`config.mk`:
```
export PLATFORM = ihp-sg13g2
export DESIGN_NAME = bus_rr_arbiter_flat
export DESIGN_NICKNAME = d
export VERILOG_FILES = /design/src/rtl/bus_rr_arbiter_if.sv /design/src/rtl/bus_rr_arbiter.sv /design/src/flat_wrapper.sv
export SDC_FILE = /design/constraint.sdc
export NUM_CORES = 1
export LEC_CHECK = 0
export BUFFER_PORTS_ARGS = -buffer_cell sg13g2_buf_2
export CAP_MARGIN = 5
export CORE_MARGIN = 20
export CORE_UTILIZATION = 40
export DETAILED_ROUTE_END_ITERATION = 8
export PLACE_DENSITY = 0.79
export SYNTH_ARGS = -nofsm -noshare
export SYNTH_HDL_FRONTEND = slang
export SYNTH_SLANG_ARGS = --single-unit
```
`constraint.sdc`:
```
create_clock -name clk -period 1.1 [get_ports clk]
set_clock_uncertainty 0.1 [all_clocks]
set_input_delay 0.22 -clock clk [delete_from_list [all_inputs] [get_ports clk]]
set_output_delay 0.22 -clock clk [all_outputs]
set_load 0.1 [all_outputs]
```
`src/rtl/bus_rr_arbiter_if.sv`:
```
// Bundle of per-agent FIFO handshake and data lanes seen by bus_rr_arbiter.
// The master modport is the arbiter side; the slave modport is the FIFO side.
interface bus_rr_arbiter_if #(
    parameter int drvrs   = 4,
    parameter int pckg_sz = 16
);
    logic [drvrs-1:0]              pndng;
    logic [drvrs-1:0][pckg_sz-1:0] D_pop;
    logic [drvrs-1:0]              pop;
    logic [drvrs-1:0]              push;
    logic [drvrs-1:0][pckg_sz-1:0] D_push;

    modport master (
        input  pndng,
        input  D_pop,
        output pop,
        output push,
        output D_push
    );

    modport slave (
        output pndng,
        output D_pop,
        input  pop,
        input  push,
        input  D_push
    );
endinterface

```
`src/rtl/bus_rr_arbiter.sv`:
```
// Round-robin shared-bus arbiter: pops one packet per 3 clocks from a pending agent and
// pushes it to its destination(s). Define BUS_BCAST_SELF_EN to include the source in broadcasts.
module bus_rr_arbiter #(
    parameter int         drvrs     = 4,
    parameter int         pckg_sz   = 16,
    parameter logic [7:0] broadcast = 8'hFF
) (
    input  logic             clk,
    input  logic             reset,
    bus_rr_arbiter_if.master bus
);
    localparam int IDX_W = $clog2(drvrs);

    typedef enum logic [1:0] {
        IDLE  = 2'd0,
        READ  = 2'd1,
        WRITE = 2'd2
    } state_e;

    state_e               state_q, state_d;
    // The last-grant pointer doubles as the current grant while READ/WRITE are in flight.
    logic [IDX_W-1:0]     ptr_q, ptr_d;
    logic [drvrs-1:0]     pop_q, pop_d;
    logic [drvrs-1:0]     push_q, push_d;
    logic [pckg_sz-1:0]   pkt_q, pkt_d;

    logic                 found;
    logic [IDX_W-1:0]     sel;
    logic [7:0]           dest;

    // First pending agent strictly after the last grant, wrapping at drvrs.
    always_comb begin
        int idx;
        // NOTE: every combinational output gets a default first, so no path leaves it unassigned and no latch is inferred.
        found = 1'b0;
        sel   = '0;
        idx   = 0;
        for (int k = 1; k <= drvrs; k++) begin
            idx = int'(ptr_q) + k;
            if (idx >= drvrs) begin
                idx = idx - drvrs;
            end
            if (!found && bus.pndng[idx]) begin
                found = 1'b1;
                sel   = IDX_W'(idx);
            end
        end
    end

    always_comb begin
        state_d = state_q;
        ptr_d   = ptr_q;
        pop_d   = '0;
        push_d  = '0;
        pkt_d   = pkt_q;
        dest    = '0;

        case (state_q)
            IDLE: begin
                if (found) begin
                    ptr_d      = sel;
                    pop_d[sel] = 1'b1;
                    state_d    = READ;
                end
            end

            READ: begin
                // The grant is committed here regardless of pndng; the FWFT head word is taken as-is.
                pkt_d = bus.D_pop[ptr_q];
                dest  = pkt_d[pckg_sz-1 -: 8];
                if (int'(dest) < drvrs) begin
                    push_d[dest[IDX_W-1:0]] = 1'b1;
                end else if (dest == broadcast) begin
                    push_d = '1;
`ifdef BUS_BCAST_SELF_EN
`else
                    push_d[ptr_q] = 1'b0;
`endif
                end
                state_d = WRITE;
            end

            WRITE: begin
                state_d = IDLE;
            end

            default: begin
                state_d = IDLE;
            end
        endcase
    end

    // NOTE: state registers use non-blocking assignments so every flop samples pre-edge values.
    always_ff @(posedge clk or negedge reset) begin
        if (!reset) begin
            state_q <= IDLE;
            ptr_q   <= IDX_W'(drvrs - 1);
            pop_q   <= '0;
            push_q  <= '0;
            pkt_q   <= '0;
        end else begin
            state_q <= state_d;
            ptr_q   <= ptr_d;
            pop_q   <= pop_d;
            push_q  <= push_d;
            pkt_q   <= pkt_d;
        end
    end

    assign bus.pop    = pop_q;
    assign bus.push   = push_q;
    assign bus.D_push = {drvrs{pkt_q}};
endmodule

```
`src/flat_wrapper.sv`:
```
// flat-port wrapper written by rule: the top's interface ports become plain ports
module bus_rr_arbiter_flat 
#(
    parameter int         drvrs     = 4,
    parameter int         pckg_sz   = 16,
    parameter logic [7:0] broadcast = 8'hFF
)
  (clk, reset, bus_pndng, bus_D_pop, bus_pop, bus_push, bus_D_push);
  bus_rr_arbiter_if #(.drvrs(drvrs), .pckg_sz(pckg_sz)) bus_i ();
  input  logic clk;
  input  logic reset;
  input wire logic [$bits(bus_i.pndng)-1:0] bus_pndng;
  input wire logic [$bits(bus_i.D_pop)-1:0] bus_D_pop;
  output wire logic [$bits(bus_i.pop)-1:0] bus_pop;
  output wire logic [$bits(bus_i.push)-1:0] bus_push;
  output wire logic [$bits(bus_i.D_push)-1:0] bus_D_push;
  assign bus_i.pndng = bus_pndng;
  assign bus_i.D_pop = bus_D_pop;
  assign bus_pop = bus_i.pop;
  assign bus_push = bus_i.push;
  assign bus_D_push = bus_i.D_push;
  bus_rr_arbiter #(.drvrs(drvrs), .pckg_sz(pckg_sz), .broadcast(broadcast)) u_core (.clk(clk), .reset(reset), .bus(bus_i));
endmodule
```
==> results of run 1 <==
final cells by class:
| class | instances | area (um2) |
|---|---|---|
| fillers | 411 | 3140 |
| repair buffers | 182 | 1810 |
| multi-input cells | 79 | 1400 |
| flip-flops and latches | 28 | 1380 |
| clock buffers | 8 | 94.3 |
| inverters | 4 | 25.4 |
how the worst max path moves through the flow:
stage,start,endpoint,slack [ns],depth (start not counted)
floorplan,u_core.pkt_q[9],bus_D_push[25],-0.11,1
global placement,u_core.ptr_q[0],u_core.bus.push[1],-0.06,5
detailed placement,u_core.ptr_q[0],u_core.bus.push[1],-0.10,5
CTS,u_core.ptr_q[0],u_core.bus.push[1],-0.12,5
global route,u_core.ptr_q[0],u_core.bus.push[2],-0.24,5
finish,u_core.ptr_q[0],u_core.bus.push[2],-0.19,5
power breakdown:
part | total (mW) | switching [mW] | internal [mW]
clock | 0.402 | 0.203 | 0.199
combinational | 7.59 | 5.37 | 2.22
sequential | 2.24 | 0.259 | 1.98
total | 10.2 | 5.84 | 4.39
logic make-up (layout without fill, tap and decap cells):
kind of cell           count (synthesis)  after routing  synth area share, %
buffers and inverters                 59            194                 16.0
muxes                                 34             34                 28.5
DFF                                   28             28                 41.7
and+or+nand+nor                       33             33                 10.1
AOI/OAI and AO/OA                     12             12                 3.64
state kept, by name, indices dropped and copies added (netlist names):
name / count
u_core.pkt_q: 16
u_core.bus.push: 4
u_core.bus.pop: 4
u_core.ptr_q: 2
u_core.state_q: 2
cells in the mapped netlist (all sizes together):
cell	instances	area [um2]
nor4	3	43.5
or2	2	18.1
nand2b	3	27.2
and3	2	25.4
mux2	18	328
nand2	4	29.0
buf	55	503
o21ai	5	45.4
a22oi	1	10.8
a221oi	1	14.5
nand4	4	43.5
and4	2	30.8
inv	4	23.6
dfrbpq	28	1370
nor2b	3	27.2
nor2	3	21.8
mux4	16	610
and2	1	9.07
a21oi	4	36.3
nor3	1	9.07
a21o	1	12.7
nand3	4	36.3
nand3b	1	12.7
per-layer routing:
| layer | GRT usage [%] | up-vias | wire [um] |
|---|---|---|---|
| Metal5 | 0 | - | 0 |
| Metal4 | 0 | 0 | 190 |
| Metal3 | 11.0 | 23 | 4020 |
| Metal2 | 17.8 | 719 | 5060 |
| Metal1 | - | 863 | - |
critical path: stages (launching register included):
cell      delay, ns
dfrbpq_2       0.21
buf_8          0.10
mux4_1         0.24
nor4_2         0.24
nand4_1        0.20
o21ai_1        0.08
what timing repair did:
action                                  4_1_cts  5_1_grt
pin swaps                                     2        7
gates resized for setup                       2       16
setup buffers                                 1       10
endpoints found under the setup margin       17       19
stage by stage:
stage	utilization (%)	instances	setup TNS, ns	power, mW	area (um2)
6_report	60.0	301	-1.24	10.2	4700
5_1_grt	60.0	301	-2.22	10.5	4700
4_1_cts	56.9	291	-1.17	9.89	4460
3_5_place_dp	55.5	282	-0.920	9.46	4360
3_3_place_gp	55.5	282	-0.306	9.39	4360
2_1_floorplan	-	166	-5.11	8.40	3290
==> flow_metrics.env, run 1 <==
export IMPL_outcome="finished, violations left"
export IMPL_violations="negative setup slack"
export IMPL_maxCapViolCount=0
export IMPL_setup_viol=18
export IMPL_final_common_cell="buf_2"
export IMPL_n_antenna_cell=0
export IMPL_avgSynthCellArea_um2=19.8
export IMPL_ys_types=31
export IMPL_min_period_over_period_pct=118
export IMPL_initial_core_util_pct=41.9
export IMPL_post_drt_via_cell_ratio=5.33
export IMPL_numCtsBuffers=5
export IMPL_grt_pass1_wl_um=12800
export IMPL_port_buffers=141
export IMPL_p_per_area_nw_per_um2=2170
export IMPL_yosysWarnings=1
export IMPL_fp_row_count=23
export IMPL_slew_viol_final=0
export IMPL_synth_seq_cells=28
export IMPL_drive_above_1_share_pct=56.1
export IMPL_gp_congestion=0.634
export IMPL_dieArea_um2=17100
export IMPL_arrival_ns=1.26
export IMPL_cts_sinks=28
export IMPL_worstMarginPinSlew_ns=0.226
export IMPL_vias=1605
export IMPL_preCtsSetupSlack_ns=-0.102
export IMPL_num_io_pins=142
export IMPL_ir_worst_vdd_mv=17.2
export IMPL_grt_use_total_pct=6.98
export IMPL_reg2reg_slack_ns=-0.19
export IMPL_taps=0
export IMPL_ctsHoldBuffers=0
export IMPL_synthesis_nets=236
export IMPL_grt_max_degree=9
export IMPL_syn_area_um2=3290
export IMPL_clock_latency_ns=0.19
export IMPL_worstPathMaxFanout=5
export IMPL_r2r_start="u_core.ptr_q[0]"
export IMPL_overflow=0
export IMPL_critPathLaunchType="register"
export IMPL_end_kind="register"
export IMPL_firstDrtPassIters=4
export IMPL_clk_pin_slew_worst_paths_ns=0.05
export IMPL_cts_buffer_depth=2
export IMPL_synth_seq_area_share_pct=41.7
export IMPL_critical_path_class="reg -> reg"
export IMPL_core_area_um2=7850
export IMPL_hold_viol=0
export IMPL_cts_root_buf="buf_4"
export IMPL_hp_class="in -> async"
export IMPL_dieWidth_um=131
export IMPL_area_growth_pct=43.0
export IMPL_r2r_cells=5
export IMPL_dp_final_hpwl_um=7730
export IMPL_fmax_mhz=773
export IMPL_nets=370
export IMPL_die_y_um=131
export IMPL_drt_iter0_markers=63
export IMPL_cts_tree="built"
export IMPL_routedWlPerCell_um=30.8
export IMPL_cellLeakagePower_nw=235
export IMPL_worst_slack_ns=-0.193
export IMPL_final_cell_mix="buf_2 (145), buf_1 (31), dfrbpq_1 (26)"
export IMPL_drc_errors=0
export IMPL_min_period_ns=1.29
export IMPL_relSlewSlack_pct=91.0
export IMPL_h_tree_depth=2
export IMPL_antenna_found_initial=0
export IMPL_grt_pass1_vias=1695
export IMPL_antenna_left=0
export IMPL_drv_fanout=0
export IMPL_wirelength_um=9270
export IMPL_rr_endpoint="u_core.bus.push[2]"
export IMPL_whs_ns=0.166
export IMPL_rsz0062_at_grt="true"
export IMPL_synthCells=166
export IMPL_crit_required_ns=1.07
No activity file was read; power rests on OpenSTA's default activity.
==> inputs of run 2 (changes only) <==
Settings changed: RECOVER_POWER set to 100.
==> flow_metrics.env, run 2 (synthesis gave the netlist of run 1 again) <==
export IMPL_gp_congestion=0.634
export IMPL_clk_pin_slew_worst_paths_ns=0.05
export IMPL_ir_worst_vdd_mv=17.5
export IMPL_drc_errors=0
export IMPL_worst_slack_ns=-0.196
export IMPL_die_y_um=131
export IMPL_core_area_um2=7850
export IMPL_cellLeakagePower_nw=236
export IMPL_critical_path_class="reg -> reg"
export IMPL_setup_viol=19
export IMPL_clock_latency_ns=0.19
export IMPL_min_period_over_period_pct=118
export IMPL_vias=1622
export IMPL_dp_final_hpwl_um=7730
export IMPL_wirelength_um=9300
export IMPL_fmax_mhz=772
export IMPL_hold_path_cell_count=3
export IMPL_ctsHoldBuffers=0
export IMPL_drt_iter0_markers=64
export IMPL_cts_root_buf="buf_4"
export IMPL_cts_sinks=28
export IMPL_port_buffers=141
export IMPL_hold_viol=0
export IMPL_largest_register_ffs=16
export IMPL_total_power_mw=10.2
export IMPL_critPathLaunchType="register"
export IMPL_rsz0062_at_grt="true"
export IMPL_worstMarginPinSlew_ns=0.233
export IMPL_dieArea_um2=17100
export IMPL_antenna_found_initial=0
export IMPL_crit_required_ns=1.07
export IMPL_grt_max_degree=9
export IMPL_outcome="finished, violations left"
export IMPL_relSlewSlack_pct=90.7
export IMPL_cp_slowest_stage_delay_ns=0.24
export IMPL_reg2reg_slack_ns=-0.20
export IMPL_cp_startpoint="u_core.ptr_q[0]"
export IMPL_slew_viol_final=0
export IMPL_area_growth_pct=42.9
export IMPL_worstPathMaxFanout=5
export IMPL_post_drt_via_cell_ratio=5.39
export IMPL_cts_tree="built"
export IMPL_r2r_start="u_core.ptr_q[0]"
export IMPL_regMostFlops="u_core.pkt_q"
export IMPL_slowest_stage="mux4_1"
export IMPL_initial_core_util_pct=41.9
export IMPL_fp_row_count=23
export IMPL_firstDrtPassIters=4
export IMPL_rr_endpoint="u_core.bus.push[2]"
export IMPL_tns_ns=-1.27
export IMPL_min_period_ns=1.30
export IMPL_cts_buffer_depth=2
export IMPL_h_tree_depth=2
export IMPL_antenna_left=0
export IMPL_numCtsBuffers=5
export IMPL_grt_pass1_vias=1695
export IMPL_hp_class="in -> reg"
export IMPL_end_kind="register"
export IMPL_overflow=0
export IMPL_drive_above_1_share_pct=55.1
export IMPL_taps=0
export IMPL_arrival_ns=1.26
export IMPL_n_antenna_cell=0
export IMPL_violations="negative setup slack"
export IMPL_final_cell_mix="buf_2 (142), buf_1 (34), dfrbpq_1 (26)"
export IMPL_grt_pass1_wl_um=12800
export IMPL_dieWidth_um=131
export IMPL_grt_use_total_pct=6.98
export IMPL_p_per_area_nw_per_um2=2180
export IMPL_routedWlPerCell_um=30.9
export IMPL_crit_end="u_core.bus.push[2]"
export IMPL_nets=370
export IMPL_final_common_cell="buf_2"
export IMPL_path_cells="buf_8, mux4_1, nor4_2, nand4_1, o21ai_1"
export IMPL_maxCapViolCount=0
export IMPL_post_route_util_pct=59.9
export IMPL_r2r_cells=5
export IMPL_final_area_um2=4700
export IMPL_place_area_um2=4360
export IMPL_num_io_pins=142
export IMPL_drv_fanout=0
run 2: changes by cell type in the layout (fill, tap and decap cells not counted):
cell,before,now
buf_1,31,34
buf_2,145,142
run 2: what timing repair did:
action / in CTS / in global routing
pin swaps: 2 / 7
setup buffers: 1 / 10
endpoints found under the setup margin: 17 / 19
resized for setup: 2 / 16
run 2: worst min path at each step:
stage | startpoint | to
final | bus_pndng[0] | u_core.bus.pop[1]
after global routing | bus_pndng[0] | u_core.bus.pop[1]
after floorplan | u_core.state_q[1] | u_core.bus.pop[2]
after global placement | u_core.state_q[1] | u_core.bus.pop[2]
after CTS | reset | u_core.pkt_q[5]
after detailed placement | u_core.state_q[1] | u_core.bus.pop[2]
run 2: area by class of cell:
type / count / area [um2]
sequential: 28 / 1380
timing repair buffer: 182 / 1800
fill: 410 / 3150
multi-input combinational: 79 / 1400
inverter: 4 / 25.4
clock buffer: 8 / 94.3
run 2: worst max-delay path: cells and delay by family (launching register included):
kind	cells	cell delay, ns
simple gates	2	0.44
compound gates	1	0.08
buf+inv	1	0.10
flops	1	0.21
mux	1	0.24
run 2: power by group:
part | total [mW] | switching (mW) | internal (mW)
combinational | 7.59 | 5.38 | 2.21
clock | 0.405 | 0.206 | 0.199
sequential | 2.23 | 0.256 | 1.98
total | 10.2 | 5.84 | 4.39
run 2: through the flow:
step / setup WS (ns) / instances / hold slack, ns
after floorplan: -0.105 / 166 / 0.164
after global placement: -0.0615 / 282 / 0.194
after detailed placement: -0.102 / 282 / 0.195
after CTS: -0.116 / 291 / 0.161
after global routing: -0.240 / 301 / 0.182
final: -0.196 / 301 / 0.186
run 2: metal layers:
layer / vias to the layer above / GRT usage (%) / share of wire [%] / routed length [um]
Metal5: - / 0 / 0 / 0
Metal4: 0 / 0 / 1.1 / 105
Metal3: 18 / 11.0 / 44 / 4050
Metal2: 743 / 17.8 / 55 / 5150
Metal1: 861 / - / - / -
==> inputs of run 3 (changes only) <==
Settings changed: CORE_MARGIN 20 to unset.
==> flow_metrics.env, run 3 (synthesis gave the netlist of run 1 again) <==
export IMPL_wirelength_um=8850
export IMPL_n_antenna_cell=0
export IMPL_maxCapViolCount=0
export IMPL_preCtsSetupSlack_ns=-0.113
export IMPL_path_cells="buf_8, buf_2, mux4_1, nor2_2, nand4_1, a21oi_1"
export IMPL_setup_viol=10
export IMPL_gp_congestion=0.561
export IMPL_worst_slack_ns=-0.170
export IMPL_fp_row_count=23
export IMPL_rsz0062_at_grt="true"
export IMPL_hold_viol=0
export IMPL_fmax_mhz=787
export IMPL_cts_root_buf="buf_4"
export IMPL_numCtsBuffers=5
export IMPL_worstPathMaxFanout=4
export IMPL_top_layer_used="Metal4"
export IMPL_outcome="finished, violations left"
export IMPL_core_area_um2=7850
export IMPL_cts_sinks=28
export IMPL_min_period_ns=1.27
export IMPL_post_route_util_pct=59.3
export IMPL_cp_slowest_stage_delay_ns=0.29
export IMPL_num_io_pins=142
export IMPL_firstDrtPassIters=4
export IMPL_antenna_found_initial=0
export IMPL_final_common_cell="buf_2"
export IMPL_vias=1628
export IMPL_drt_iter0_markers=134
export IMPL_worstMarginPinSlew_ns=0.229
export IMPL_slew_viol_final=0
export IMPL_die_y_um=126
export IMPL_overflow=0
export IMPL_crit_required_ns=1.07
export IMPL_largest_register_ffs=16
export IMPL_drive_above_1_share_pct=56.7
export IMPL_regMostFlops="u_core.pkt_q"
export IMPL_grt_max_degree=9
export IMPL_grt_pass1_wl_um=12500
export IMPL_ctsHoldBuffers=0
export IMPL_post_drt_via_cell_ratio=5.34
export IMPL_violations="negative setup slack"
export IMPL_dieWidth_um=126
export IMPL_wl_metal3_um=3930
export IMPL_area_growth_pct=41.4
export IMPL_drv_fanout=0
export IMPL_metal2_length_um=4840
export IMPL_drc_errors=0
export IMPL_min_period_over_period_pct=115
export IMPL_h_tree_depth=2
export IMPL_grt_pass1_vias=1686
export IMPL_critPathLaunchType="register"
export IMPL_end_kind="register"
export IMPL_relSlewSlack_pct=90.9
export IMPL_dieArea_um2=15800
export IMPL_port_buffers=141
export IMPL_clk_pin_slew_worst_paths_ns=0.05
export IMPL_antenna_left=0
export IMPL_regArea_um2=1380
export IMPL_nets=374
export IMPL_slowest_stage="mux4_1"
export IMPL_metal4_length_um=79
export IMPL_critical_path_class="reg -> reg"
export IMPL_p_per_area_nw_per_um2=2170
export IMPL_cellLeakagePower_nw=233
export IMPL_hp_class="reg -> reg"
export IMPL_ir_worst_vdd_mv=24.9
export IMPL_clock_latency_ns=0.19
export IMPL_grt_use_total_pct=7.25
export IMPL_multi_input_area_um2=1420
export IMPL_taps=0
export IMPL_cts_buffer_depth=2
export IMPL_arrival_ns=1.24
export IMPL_routedWlPerCell_um=29.0
export IMPL_final_cell_mix="buf_2 (149), buf_1 (32), dfrbpq_1 (26)"
export IMPL_initial_core_util_pct=41.9
export IMPL_fillers=424
export IMPL_tns_ns=-0.866
export IMPL_dp_final_hpwl_um=7460
export IMPL_cts_tree="built"
-- run 3: worst paths after layout --
| kind | start | endpoint | slack, ns | depth (start not counted) |
|---|---|---|---|---|
| setup reg to reg | u_core.ptr_q[0] | u_core.bus.push[3] | -0.17 | 6 |
| min in group asynchronous | reset | u_core.pkt_q[3] | 0.27 | 1 |
| hold reg to reg | u_core.state_q[1] | u_core.bus.pop[3] | 0.22 | 1 |
| max in group asynchronous | reset | u_core.bus.push[0] | 0.35 | 2 |
| hold / removal | u_core.state_q[1] | u_core.bus.pop[3] | 0.22 | 1 |
| setup / recovery | u_core.ptr_q[0] | u_core.bus.push[3] | -0.17 | 6 |
-- run 3: through the flow --
step                hold slack (ns)  cell area (um2)  std cells  power (mW)
floorplan                     0.164             3290        166        8.40
global placement              0.182             4410        286        9.45
detailed placement            0.185             4410        286        9.53
CTS                           0.181             4550        297        10.0
global route                  0.236             4650        305        10.4
finish                        0.217             4650        305        10.1
-- run 3: area by class of cell --
type                       count  share of cell area, %
sequential                    28                   29.6
timing repair buffer         186                   37.5
clock buffer                   8                   2.03
inverter                       4                  0.507
multi-input combinational     79                   30.4
-- run 3: repair_timing --
action	in CTS	in global routing
setup buffers	3	8
hold endpoints to repair	0	0
endpoints found under the setup margin	17	16
pin swaps	2	7
resized for setup	4	12
-- run 3: power by group --
group / internal (mW) / total [mW] / switching (mW)
Combinational: 2.10 / 7.47 / 5.36
Sequential: 1.98 / 2.24 / 0.262
Clock: 0.199 / 0.405 / 0.206
Total: 4.28 / 10.1 / 5.83
-- run 3: per-layer routing --
layer / vias to the layer above / global-route usage [%]
Metal3: 19 / 11.0
Metal1: 868 / -
Metal4: 0 / 0
Metal5: - / 0
Metal2: 741 / 19.0
-- run 3: worst max-delay path, delay by kind of cell (launching register included) --
kind / cells / cell delay [ns]
buffers and inverters: 2 / 0.19
flip-flops: 1 / 0.22
multiplexers: 1 / 0.29
AO/OA/AOI/OAI: 1 / 0.10
AND/OR/NAND/NOR: 2 / 0.26
